[src/rtl/mfcc_pkg.sv]
// Shared constants and types for the MFCC front end.
//   N_FFT        samples per FFT frame
//   Q_DATA       MSB index of a sample (sample width Q_DATA+1)
//   MAX_PENDING  frames that may be buffered before the reader overruns
//   state_t      frame reader FSM states
package mfcc_pkg;

  localparam int N_FFT       = 256;
  localparam int Q_DATA      = 15;
  localparam int MAX_PENDING = 2;

  typedef enum logic [1:0] {
    IDLE,
    READ,
    DRAIN
  } state_t;

endpackage

[src/rtl/fft_frame_reader.sv]
// Reader side of the triple-bank overlap frame buffer.
// Counts completed frames from the buffer, strobes N reads per frame and re-times the
// returned samples into a framed stream (sop/eop/index) for the FFT core.
// Ports:
//   clk, reset     clock (rising edge), synchronous active-high reset
//   paquet_ready   1-cycle pulse per completed frame in the buffer
//   fft_ready      FFT can take a whole frame; only looked at in IDLE
//   rd_en          read strobe to the buffer
//   buf_valid      buffer read data valid, one cycle after rd_en
//   buf_data       buffer read data, signed
//   fft_valid      output sample valid
//   fft_data       output sample, signed
//   fft_sop        first sample of a frame
//   fft_eop        sample N-1 of a frame
//   fft_idx        index of the current output sample
//   pending        frames available but not yet read
//   overrun        sticky: frame arrived while pending was already full
//   sync_err       sticky: buf_valid did not follow rd_en by exactly one cycle
module fft_frame_reader #(
  parameter int Q_DATA      = mfcc_pkg::Q_DATA,
  parameter int N           = mfcc_pkg::N_FFT,
  parameter int MAX_PENDING = mfcc_pkg::MAX_PENDING
) (
  input  logic                     clk,
  input  logic                     reset,
  input  logic                     paquet_ready,
  input  logic                     fft_ready,
  output logic                     rd_en,
  input  logic                     buf_valid,
  input  logic [Q_DATA:0]          buf_data,
  output logic                     fft_valid,
  output logic [Q_DATA:0]          fft_data,
  output logic                     fft_sop,
  output logic                     fft_eop,
  output logic [$clog2(N)-1:0]     fft_idx,
  output logic [1:0]               pending,
  output logic                     overrun,
  output logic                     sync_err
);

  import mfcc_pkg::*;

  localparam int IDX_W = $clog2(N);
  localparam logic [IDX_W-1:0] LAST_IDX = IDX_W'(N - 1);
  localparam logic [1:0] PEND_FULL = 2'(MAX_PENDING);

  state_t           state;
  logic [IDX_W-1:0] rd_cnt;
  logic             frame_start;

  // Frame read begins on the clock edge that leaves IDLE; pending drops on that same edge.
  assign frame_start = (state == IDLE) && (pending != 2'd0) && fft_ready;

  // FSM, read strobe and pending counter
  always_ff @(posedge clk) begin
    if (reset) begin
      state   <= IDLE;
      rd_cnt  <= '0;
      rd_en   <= 1'b0;
      pending <= 2'd0;
      overrun <= 1'b0;
    end else begin
      case (state)
        IDLE: begin
          if (frame_start) begin
            state  <= READ;
            rd_en  <= 1'b1;
            rd_cnt <= '0;
          end
        end
        READ: begin
          rd_cnt <= rd_cnt + 1'b1;
          if (rd_cnt == LAST_IDX) begin
            rd_en <= 1'b0;
            state <= DRAIN;
          end
        end
        // Last sample comes back from the buffer during this cycle.
        DRAIN: state <= IDLE;
        default: begin
          state <= IDLE;
          rd_en <= 1'b0;
        end
      endcase

      if (paquet_ready && !frame_start) begin
        if (pending == PEND_FULL) begin
          overrun <= 1'b1;
        end else begin
          pending <= pending + 2'd1;
        end
      end else if (frame_start && !paquet_ready) begin
        pending <= pending - 2'd1;
      end
    end
  end

  logic             exp_valid;
  logic [IDX_W-1:0] acc_cnt;

  // Registered output stage
  always_ff @(posedge clk) begin
    if (reset) begin
      exp_valid <= 1'b0;
      acc_cnt   <= '0;
      fft_valid <= 1'b0;
      fft_data  <= '0;
      fft_sop   <= 1'b0;
      fft_eop   <= 1'b0;
      fft_idx   <= '0;
      sync_err  <= 1'b0;
    end else begin
      exp_valid <= rd_en;
      if (buf_valid != exp_valid) begin
        sync_err <= 1'b1;
      end

      fft_valid <= buf_valid;
      fft_sop   <= buf_valid && (acc_cnt == '0);
      fft_eop   <= buf_valid && (acc_cnt == LAST_IDX);
      if (buf_valid) begin
        fft_data <= buf_data;
        fft_idx  <= acc_cnt;
      end

      // Realign the index at each frame so a dropped sample cannot skew later frames.
      if (frame_start) begin
        acc_cnt <= '0;
      end else if (buf_valid) begin
        acc_cnt <= acc_cnt + 1'b1;
      end
    end
  end

endmodule

[config.mk]
export PLATFORM = ihp-sg13g2
export DESIGN_NAME = fft_frame_reader
export DESIGN_NICKNAME = d
export VERILOG_FILES = /design/src/rtl/mfcc_pkg.sv /design/src/rtl/fft_frame_reader.sv
export SDC_FILE = /design/constraint.sdc
export NUM_CORES = 1
export LEC_CHECK = 0
export BUFFER_PORTS_ARGS = -buffer_cell sg13g2_buf_1
export CAP_MARGIN = 20
export CORE_MARGIN = 30
export CORE_UTILIZATION = 45
export CTS_CLUSTER_DIAMETER = 40
export DETAILED_ROUTE_END_ITERATION = 12
export PLACE_DENSITY = 0.67
export SYNTH_ARGS = -nofsm -noshare
export SYNTH_HDL_FRONTEND = slang
export SYNTH_SLANG_ARGS = --single-unit
export TNS_END_PERCENT = 10
[constraint.sdc]
create_clock -name clk -period 1.2 [get_ports clk]
set_clock_uncertainty 0.2 [all_clocks]
set_input_delay 0.24 -clock clk [delete_from_list [all_inputs] [get_ports clk]]
set_output_delay 0.24 -clock clk [all_outputs]
set_load 0.1 [all_outputs]
==> run summary, run 1 <==
The quantity of I/O buffers inserted on ports came out at 52. The clock latency at the later pin of the worst-skew pair is 0.23 ns. The die outline width is 156.8 µm. The netlist area before placement is 4220 µm².

The instance area after placement came out at 5229 µm². Counting buffers and inverters, the worst setup path is 5 cells deep. TritonCTS built the clock tree. The critical path launch point type is a register. The first-pass detailed-route iteration total is 4.

The routed design has 7737 µm of wire. The clock passes through at most 2 buffers. Row generation in the floorplan step produced 25 rows.

By area the synthesized netlist is led by sg13g2_dfrbpq_1 59%, sg13g2_a21oi_1 7.3%, sg13g2_nand2b_1 5.4%. The critical path is of the reg2reg type. The static leakage power is 243.7 nW. In this run the critical register-to-register path is launched from pending[1]$_SDFFE_PP0P_. The initial antenna violation count came out at 0. At the pin with the least slew margin, the transition time is 0.2238 ns.

Across the VDD grid, the largest voltage drop is 4.809 mV. The net count of the finished layout came out at 405. Setup total negative slack on the finished layout was measured at 0 ns. The worst slack at placement came out at 0.001991 ns. The final-report setup violation count came out at 0. In this run the worst setup path begins at pending[1]$_SDFFE_PP0P_. The worst path setup slack after routing came out at 0.09509 ns. The max-fanout violation count came to 0. At the worst endpoint, the arrival time is 1.01 ns.

The number of buffers and inverters on the critical path came out at 1. The detailed placement HPWL came out at 6038 µm. The number of max-cap violations is 0.

The critical path endpoint category is a register. Counting cells, the worst reg-to-reg path comes to 5. The worst register-to-register path has a setup slack of between 0.09 and 0.1 ns. The growth of design area from synthesis to finish is 34.14%.

The per-instance average area after synthesis came out at 17.66 µm². Along the worst path, the maximum fanout reaches 8. Among cell families on the critical path, the largest total delay comes from compound AO/OA/AOI/OAI gates.

The post-synthesis sequential area ratio came out at 59.20%. On the worst path, the slowest cell contributes a delay of 0.22 ns. The core region area came out at 9117 µm².

The area of the die came out at around 25000 µm². Across the placement rows, the number of tap cells is 0. Counting every sink on the clock net gives 51. The effective utilization at floorplan is 46.29%. The remaining antenna violation count after routing is 0.

The areal power density over the cells is between 600 and 700 nW/µm². The critical-path cell with the highest stage delay is sg13g2_dfrbpq_2. In this run the most critical hold path is launched from reset. The overall overflow remaining after global route came out at 0. The final weighted congestion in routability-driven placement is roughly 0.5. The average wire per cell in the routed design came out at between 15 and 20 µm. The worst hold path was traced through 2 stages. The average via count per standard cell came out at 4.811. The count of mapped cells out of synthesis came out at 239. Across every metal layer, demand over resource in global routing totals 4.438%.

The share of synthesized area in the top cell type comes to between 50% and 60%. Measured along the y axis, the die boundary spans 156.8 µm. The worst slew margin relative to its limit came out at 91.08%. The flow ran to the end, and the final reports show no timing, DRC or antenna violations. Setup repair after global routing left no endpoint under its margin. The initial DRC count came out at 51. The CTS root buffer is sg13g2_buf_4. The fraction of layout cells with a size suffix above 1 came out at 13.95%. The top cell type by total area after synthesis is sg13g2_dfrbpq_1. The number of diodes is 0. The post-route total power came out at around 3.5 mW. The maximum operating frequency came out at 905.1 MHz. The count of warnings emitted by yosys came out at 1. The wire length of the first global-routing pass is between 10000 and 15000 µm. The number of global-route vias before repair came out at ~2000. Data on the critical path is required at its endpoint by 1.10 ns. After filler insertion, the fill cell instance count of the layout stands at about 490. The clock-pin slew on the worst setup and hold paths came out at 0.05 ns. The wire length on Metal4 came out at 49 µm.

The number of primary I/O pins is 53. The number of slew-limit violations in the final report is 0. The minimum clock period after layout came out at approximately 1.1 ns. Wire segments on Metal3 add up to 3417 µm in the final route. The maximum number of pins on one net before global-route repair is 9.

The number of flip-flops and latches in the synthesized netlist is 51. The final route contains between 1500 and 2000 vias. The remaining routing DRC violations is 0. The post-route fraction of the period consumed by the critical path came out at 92.08%. Walking the worst path, the cells encountered are or2_1 > a21oi_2 > buf_1 > a22oi_1 > o21ai_1.

The smallest hold slack is approximately 0.05 ns. The number of unique standard cell types used by synthesis is 28. The min-delay analysis places its worst path in the category in2reg. The Metal2 routed wirelength after detailed routing is 4270 µm.

The total count of hold-check failures in the final report came out at 0. The number of levels the H-tree was split into is 3. In the synthesized netlist the dominant register cell turns out to be sg13g2_dfrbpq_1. The number of buffers created by CTS came out at 9.

The final instance area came out at 5661 µm².
[placed cells by master, fill, tap and decap left out]
cell type	Yosys	routed
sg13g2_inv_1	11	16
sg13g2_and3_1	4	3
sg13g2_nor2_1	11	11
sg13g2_nand3b_1	3	3
sg13g2_and4_1	1	1
sg13g2_a21oi_2	1	1
sg13g2_a21oi_1	34	34
sg13g2_nor3_1	7	7
sg13g2_and2_1	3	3
sg13g2_or2_1	3	3
sg13g2_o21ai_1	10	10
sg13g2_nand2b_1	25	24
sg13g2_nand2b_2	0	1
sg13g2_buf_8	1	3
sg13g2_buf_1	9	40
sg13g2_and3_2	0	1
sg13g2_dfrbpq_1	51	49
sg13g2_dfrbpq_2	0	2
sg13g2_xnor2_1	7	7
sg13g2_buf_2	1	25
sg13g2_or3_1	4	4
sg13g2_buf_4	0	20
sg13g2_tiehi	1	51
sg13g2_a21o_1	2	2
sg13g2_nand4_1	3	3
sg13g2_nor4_1	4	4
sg13g2_a22oi_1	2	2
sg13g2_nor3_2	1	1
sg13g2_nor2b_1	6	6
sg13g2_xor2_1	2	2
sg13g2_nand2_1	28	28
sg13g2_nand3_1	4	4
sg13g2_dlygate4sd3_1	0	16
[logic make-up (layout without fill, tap and decap cells)]
kind of cell,after synthesis,in the layout,synth area share [%]
and+or+nand+nor,107,107,22.87
buffers and inverters,22,120,3.740
DFF,51,51,59.20
other,1,51,0.1720
AOI/OAI and AO/OA,49,49,10.92
xor gates and xnor gates,9,9,3.095
[timing repair]
item	CTS	global route
gates resized for setup	0	2
setup buffers	0	1
hold buffers	16	0
setup endpoints to repair	0	2
hold endpoints to repair	16	0
[flip-flops by register name (all words and copies together) (netlist names)]
| register | flops |
|---|---|
| acc_cnt | 8 |
| exp_valid | 1 |
| fft_data | 16 |
| fft_eop | 1 |
| fft_idx | 8 |
| fft_sop | 1 |
| fft_valid | 1 |
| overrun | 1 |
| pending | 2 |
| rd_cnt | 8 |
| rd_en | 1 |
| state | 2 |
| sync_err | 1 |
[per-stage QoR]
stage	utilization, %	std cells
after floorplan	-	289
after global placement	57.35	356
after detailed placement	57.35	356
after CTS	61.95	386
after global routing	62.09	387
final	62.09	387
[power breakdown]
| part | total, mW | switching (mW) | internal, mW |
|---|---|---|---|
| Clock | 0.653 | 0.363 | 0.289 |
| Combinational | 0.471 | 0.312 | 0.159 |
| Sequential | 2.40 | 0.0239 | 2.37 |
| Total | 3.52 | 0.699 | 2.82 |
[metal layers]
metal	vias to the layer above	part of all wire, %	global-route usage [%]
Metal4	0	0.63	0
Metal1	1086	-	-
Metal5	-	0	0
Metal2	768	55	11.24
Metal3	8	44	6.985
[cell type report]
cell class / count / area [µm²] / area share (%)
multi-input combinational: 165 / 1562 / 27.60
clock inverter: 5 / 27.22 / 0.4808
clock buffer: 9 / 130.6 / 2.308
sequential: 51 / 2502 / 44.20
tie: 51 / 370.1 / 6.538
timing repair buffer: 95 / 1009 / 17.82
inverter: 11 / 59.88 / 1.058
[cell usage after synthesis, types with 2 or more instances]
master	instances
sg13g2_or3_1	4
sg13g2_and2_1	3
sg13g2_xor2_1	2
sg13g2_a21o_1	2
sg13g2_buf_1	9
sg13g2_or2_1	3
sg13g2_nor2b_1	6
sg13g2_and3_1	4
sg13g2_inv_1	11
sg13g2_nand2b_1	25
sg13g2_nand3b_1	3
sg13g2_nand4_1	3
sg13g2_nand2_1	28
sg13g2_o21ai_1	10
sg13g2_xnor2_1	7
sg13g2_a22oi_1	2
sg13g2_nor3_1	7
sg13g2_nor4_1	4
sg13g2_nor2_1	11
sg13g2_nand3_1	4
sg13g2_dfrbpq_1	51
sg13g2_a21oi_1	34
[final timing paths]
kind,end
max reg2reg,rd_cnt[7]$_SDFFE_PP0P_
max,rd_cnt[7]$_SDFFE_PP0P_
min,pending[0]$_SDFFE_PP0P_
min reg2reg,sync_err$_SDFFE_PP0P_
[worst reg2reg max path: stages (launching register included)]
cell and delay [ns]:
sg13g2_dfrbpq_2 0.22, sg13g2_or2_1 0.14, sg13g2_a21oi_2 0.16, sg13g2_buf_1 0.12, sg13g2_a22oi_1 0.06, sg13g2_o21ai_1 0.08
Power figures use the tool's default switching activity.
==> run 2, diff against run 1 <==
- REMOVE_ABC_BUFFERS: not set -> 1
==> run 2 against run 1 <==
Non-clock buffer count is 8 higher. Via count is 7.4% higher. Cell count is 2.1% higher. Sequential share of layout area is 0.29 points lower. Flip-flop and latch count stayed put. Global-route usage is 0.18 points higher. Critical endpoint is now rd_cnt[5]$_SDFFE_PP0P_. Largest cell class unchanged.
==> run summary, run 2 (synthesis gave the netlist of run 1 again) <==
The flow ran to the end, and the final reports show no timing, DRC or antenna violations. The most critical setup path has its startpoint at state[0]$_SDFFE_PP0P_. The number of primary I/O pins came out at 53 (unchanged). The average via count per standard cell came out at 5.063 (+5.2%). The first-pass detailed-route iteration total was 4 (unchanged). The fraction of layout cells with a size suffix above 1 is 12.66% (-1.3 points). The min-delay analysis places its worst path in the category in2reg. The count of cells along the worst hold path came out at 2 (unchanged).

The number of global-route vias before repair came out at 2013 (+1.2%). The footprint of the flip-flops and latches is 2500 µm² (about the same). The total count of hold-check failures in the final report is 0 (unchanged).

The worst path setup slack after routing was 0.08425 ns (-0.01084 ns). The number of buffers created by CTS is 9 (unchanged). The clock latency at the later pin of the worst-skew pair is 0.23 ns (about the same).

The area used by multi-input combinational logic is 1557 µm² (-0.35%). The placement row count is 25 (unchanged). The wire length on Metal3 came out at 3789 µm (+11%). The signal on the critical path passes through nor2b_1 > a21oi_2 > buf_1 > or3_1 > a21oi_1. The wire length of the first global-routing pass is 12510 µm (+3.0%).

In the layout the commonest cells are 51 x sg13g2_tiehi, 50 x sg13g2_dfrbpq_1, 50 x sg13g2_buf_1. The area growth from synthesis to layout is 34.91%. The remaining antenna violation count after routing came to 0 (unchanged).

The minimum clock period after layout came out at 1.116 ns (+0.01084 ns). The quantity of I/O buffers inserted on ports came out at 52 (unchanged). The detailed placement HPWL is 6311 µm (+4.5%).

The smallest hold slack came out at 0.02352 ns (-0.02510 ns). The worst slack at placement is 0.004050 ns (+0.002058 ns). The worst hold path begins at reset. The count of vias placed by the detailed router came out at 2000 (+7.4%). The final weighted congestion in routability-driven placement came out at 0.5199 (+1.0%).

The overall overflow remaining after global route came out at 0 (unchanged). The CTS root buffer is sg13g2_buf_4. The areal power density over the cells was 620.2 nW/µm² (-0.30%). The initial DRC count is 64 (+25%). The static leakage power came to 241.8 nW (-0.79%). The largest individual stage delay along the critical path comes from the cell sg13g2_dfrbpq_1. The die outline width is 156.8 µm (unchanged). The inserted tap cell count was 0 (unchanged). The count of clock tree sinks is 51 (unchanged).

The core region area came out at 9117 µm² (unchanged). The data arrival time of the critical path was 1.03 ns (+0.02 ns). The final total negative setup slack is 0 ns (unchanged). The data required time of the worst path came to 1.11 ns (about the same). The critical-path maximum fanout came out at 5 (-3). The start-to-end type of the worst setup path is reg2reg. STA classifies the critical path endpoint as a register. Setup repair after global routing left no endpoint under its margin. The maximum operating frequency is 896.3 MHz (-0.97%). The maximum number of pins on one net before global-route repair was 9 (unchanged).

The library cell used most frequently in the layout, excluding fill and tap cells, is sg13g2_tiehi. The remaining routing DRC violations is 0 (unchanged). The area of the die is 24600 µm² (unchanged). The largest voltage drop on the vdd net is 4.588 mV (-4.6%). The slew at the pin closest to its max-slew limit came out at 0.2292 ns (+0.005399 ns).

The peak per-stage delay on the critical path came out at 0.19 ns (-0.03 ns). The net count of the finished layout came to 413 (+2.0%). The maximum count of clock buffers along a single path came to 2 (unchanged). TritonCTS built the clock tree.

The fill cell total of the finished layout is 492 (+0.61%). The worst slew margin relative to its limit came out at 90.86% (-0.22 points). The clock-pin slew on the worst setup and hold paths is 0.05 ns (about the same). The worst reg2reg path depth came out at 5 (unchanged). The die boundary height is 156.8 µm (unchanged).

The number of levels the H-tree was split into was 3 (unchanged). The max-fanout violation count is 0 (unchanged). The number of slew-limit violations in the final report came out at 0 (unchanged). The register containing the most flip-flops in the final layout is fft_data. The post-route fraction of the period consumed by the critical path was 92.98% (+0.90 points). The number of max-cap violations was 0 (unchanged).

The launching point of the worst reg2reg path is state[0]$_SDFFE_PP0P_. The effective utilization at floorplan was 46.29% (unchanged). The total routing resource utilization after global routing came out at 4.617% (+0.18 points). STA classifies the critical path startpoint as a register. The number of diodes was 0 (unchanged).

The Metal2 routed wirelength after detailed routing came out at 4385 µm (+2.7%). The final wirelength came out at 8305 µm (+7.3%). The wire length on Metal4 is 130 µm (+170%). The final-report setup violation count came out at 0 (unchanged).

The average wire per cell in the routed design is 21.03 µm (+5.2%). The post-route total power was 3.531 mW (+0.27%). The number of flip-flops in the largest register came out at 16 (unchanged). The initial antenna violation count was 0 (unchanged).
[run 2: cell count changes in the layout (fill, tap and decap cells not counted), sizes merged]
cell  previous run  this run
buf             88        96
[run 2: what timing repair did]
action / 4_1_cts / 5_1_grt
hold buffers: 16 / 0
setup buffers: 0 / 7
gates resized for setup: 0 / 2
setup endpoints to repair: 0 / 2
hold endpoints to repair: 16 / 0
[run 2: power breakdown]
group,internal [mW],switching (mW)
Sequential,2.37,0.0254
Clock,0.289,0.363
Combinational,0.162,0.317
[run 2: area by class of cell]
class | count | share of cell area [%]
flip-flops and latches | 51 | 43.91
repair buffers | 103 | 18.42
inverters | 11 | 1.052
clock inverters | 5 | 0.4780
clock buffers | 9 | 2.294
tie cells | 51 | 6.501
multi-input cells | 165 | 27.34
[run 2: final timing paths]
| check | end | slack, ns |
|---|---|---|
| worst min register to register | sync_err$_SDFFE_PP0P_ | 0.09 |
| worst min-delay path | exp_valid$_SDFF_PP0_ | 0.02 |
| worst max register to register | rd_cnt[5]$_SDFFE_PP0P_ | 0.08 |
| worst max-delay path | rd_cnt[5]$_SDFFE_PP0P_ | 0.08 |
[run 2: per-layer routing]
metal / global-route usage, % / part of all wire [%]
Metal2: 11.59 / 53
Metal3: 7.346 / 46
Metal4: 0 / 1.6
Metal5: 0 / 0
[run 2: metrics by stage]
step	cell area, µm²	util, %	cells
global route	5694	62.45	395
detailed placement	5222	57.27	358
floorplan	4485	-	278
global placement	5222	57.27	358
finish	5694	62.45	395
CTS	5641	61.87	388
[run 2: worst max-delay path: cells and delay by family (launching register included)]
family          cells  cell delay, ns
compound gates      2            0.17
buf+inv             1            0.10
flops               1            0.19
simple gates        2            0.33
==> run 3, diff against run 2 <==
- PLACE_DENSITY: 0.67 -> 0.75
==> run 3 against run 2 <==
Clock power barely moved. Design area is 0.80% lower. Die area is the same. Worst setup slack worse by 0.017 ns. First-iteration DRC count increased by 110%. Global-route usage is 0.11 points lower. Critical path depth fell by 3.
==> run summary, run 3 (synthesis gave the netlist of run 1 again) <==
The smallest hold slack came out at 0.07805 ns (+0.05453 ns). The total placed cells including tap cells came out at 360 (+0.56%). The count of clock tree sinks came to 51 (unchanged).

The critical-path maximum fanout is 5 (unchanged). The total count of hold-check failures in the final report came to 0 (unchanged). The start-to-end type of the worst setup path is reg2out. The slowest stage of the critical path is the sg13g2_dfrbpq_2 cell. The critical path goes through buf_1 > buf_4. The growth of design area from synthesis to finish came out at 33.83%. The peak per-stage delay on the critical path is 0.22 ns (+0.03 ns). The final weighted congestion in routability-driven placement came out at 0.5260 (+1.2%). The maximum count of clock buffers along a single path is 2 (unchanged).

The largest voltage drop on the vdd net is 4.580 mV (-0.17%). The effective utilization at floorplan is 46.29% (unchanged). STA classifies the critical path endpoint as an output pin. The die boundary height is 156.8 µm (unchanged). The post-route fraction of the period consumed by the critical path is 94.41% (+1.4 points). The fill cell total of the finished layout came out at 471 (-4.3%). The number of buffers created by CTS came to 9 (unchanged). The worst slack at placement came out at 0.01132 ns (+0.007271 ns). The average wire per cell in the routed design came out at 21.06 µm (+0.18%).

In this run the clock root is driven by a sg13g2_buf_4. The count of vias placed by the detailed router is 1987 (-0.65%). The clock latency at the later pin of the worst-skew pair is 0.23 ns (about the same). The total routing resource utilization after global routing came out at 4.511% (-0.11 points). The most common library cell in the layout ignoring fill and taps is sg13g2_tiehi. The remaining routing DRC violations is 0 (unchanged). The worst slew margin relative to its limit is 90.79% (about the same). The final wirelength is 8215 µm (-1.1%). Setup repair after global routing could not meet its margin everywhere.

The first-pass detailed-route iteration total is 4 (unchanged). The areal power density over the cells came out at 623.7 nW/µm² (+0.57%). The net count of the finished layout is 408 (-1.2%). The wire length of the first global-routing pass came to 12440 µm (-0.52%). The slew at the pin closest to its max-slew limit is 0.2308 ns (+0.001655 ns). The run finished with clean final reports. The minimum clock period after layout came out at 1.133 ns (+0.01719 ns). More flip-flops sit in one register than any other, and that register is fft_data. The maximum operating frequency is 882.7 MHz (-1.5%). The worst path setup slack after routing came out at 0.06706 ns (-0.01719 ns).

The fraction of layout cells with a size suffix above 1 came out at 14.62% (+2.0 points). The average via count per standard cell is 5.095 (+0.62%). The detailed placement HPWL came to 6262 µm (-0.78%). STA classifies the critical path startpoint as a register. The final total negative setup slack came out at 0 ns (unchanged). The number of flip-flops in the largest register came out at 16 (unchanged). The static leakage power came out at 246.1 nW (+1.8%). The initial antenna violation count is 0 (unchanged). The max-fanout violation count is 0 (unchanged). The area of the die is 24600 µm² (unchanged).

The inserted tap cell count came to 0 (unchanged). The number of slew-limit violations in the final report came to 0 (unchanged). TritonCTS built the clock tree. The number of cells in the finished layout apart from fillers is 390 (-1.3%). The number of levels the H-tree was split into came to 3 (unchanged). The core region area was 9117 µm² (unchanged). The data arrival time of the critical path came out at 0.69 ns (-0.34 ns). The number of primary I/O pins is 53 (unchanged). The data required time of the worst path came out at 0.76 ns (-0.35 ns). The placement row count is 25 (unchanged). The die outline width is 156.8 µm (unchanged). The clock-pin slew on the worst setup and hold paths came out at 0.05 ns (about the same).

The overall overflow remaining after global route came out at 0 (unchanged). The number of global-route vias before repair is 2020 (+0.35%). The post-CTS repair timing setup buffer count was 0 (unchanged). The final-report setup violation count came out at 0 (unchanged).

The number of max-cap violations came out at 0 (unchanged). The remaining antenna violation count after routing was 0 (unchanged). In the layout the commonest cells are 51 x sg13g2_tiehi, 50 x sg13g2_dfrbpq_1, 38 x sg13g2_buf_1. In this run the worst hold path is classified as in2reg. The number of diodes is 0 (unchanged). The initial DRC count came to 134 (+110%). The quantity of I/O buffers inserted on ports is 52 (unchanged). The maximum number of pins on one net before global-route repair came out at 9 (unchanged).
## run 3: cell types whose count changed in the layout (fill, tap and decap cells not counted)
cell | before | now
sg13g2_buf_4 | 20 | 15
sg13g2_nand2b_1 | 25 | 24
sg13g2_and3_2 | 1 | 0
sg13g2_and3_1 | 3 | 4
sg13g2_buf_1 | 50 | 38
sg13g2_buf_2 | 24 | 36
sg13g2_nand2b_2 | 0 | 1
## run 3: worst max-delay path: cells and delay by family (launching register included)
| kind | cells | cell delay (ns) |
|---|---|---|
| flops | 1 | 0.22 |
| buf+inv | 2 | 0.26 |
## run 3: timing repair
action	in CTS	in global routing
setup endpoints to repair	1	5
resized for setup	1	3
hold endpoints to repair	16	0
hold buffers	16	0
## run 3: layout make-up
class,instances,area (µm²),share of cell area [%]
inverters,11,59.88,1.060
flip-flops and latches,51,2500,44.27
clock buffers,9,130.6,2.313
multi-input cells,165,1562,27.66
clock inverters,5,27.22,0.4819
tie cells,51,370.1,6.553
repair buffers,98,997.9,17.67
## run 3: through the flow
stage | instance area [µm²] | util, % | power (mW)
after floorplan | 4485 | - | 2.719
after global placement | 5211 | 57.15 | 2.858
after detailed placement | 5211 | 57.15 | 2.865
after CTS | 5639 | 61.85 | 3.548
after global routing | 5648 | 61.95 | 3.651
final | 5648 | 61.95 | 3.523
## run 3: layer usage
layer   wire length (µm)  track usage [%]  part of all wire, %
Metal2              4329            11.18                   53
Metal5                 0                0                    0
Metal3              3722            7.288                   45
Metal4               164                0                  2.0
## run 3: where the power goes
| part | internal (mW) | switching (mW) |
|---|---|---|
| Sequential | 2.37 | 0.0243 |
| Clock | 0.289 | 0.364 |
| Combinational | 0.155 | 0.316 |
| Total | 2.82 | 0.704 |
## run 3: final timing paths
| kind | from | to | slack [ns] | cells past startpoint |
|---|---|---|---|---|
| min reg2reg | sync_err$_SDFFE_PP0P_ | sync_err$_SDFFE_PP0P_ | 0.10 | 2 |
| max | pending[0]$_SDFFE_PP0P_ | pending[0] | 0.07 | 2 |
| max reg2reg | pending[1]$_SDFFE_PP0P_ | rd_cnt[7]$_SDFFE_PP0P_ | 0.08 | 5 |
| min | fft_ready | state[0]$_SDFFE_PP0P_ | 0.08 | 4 |
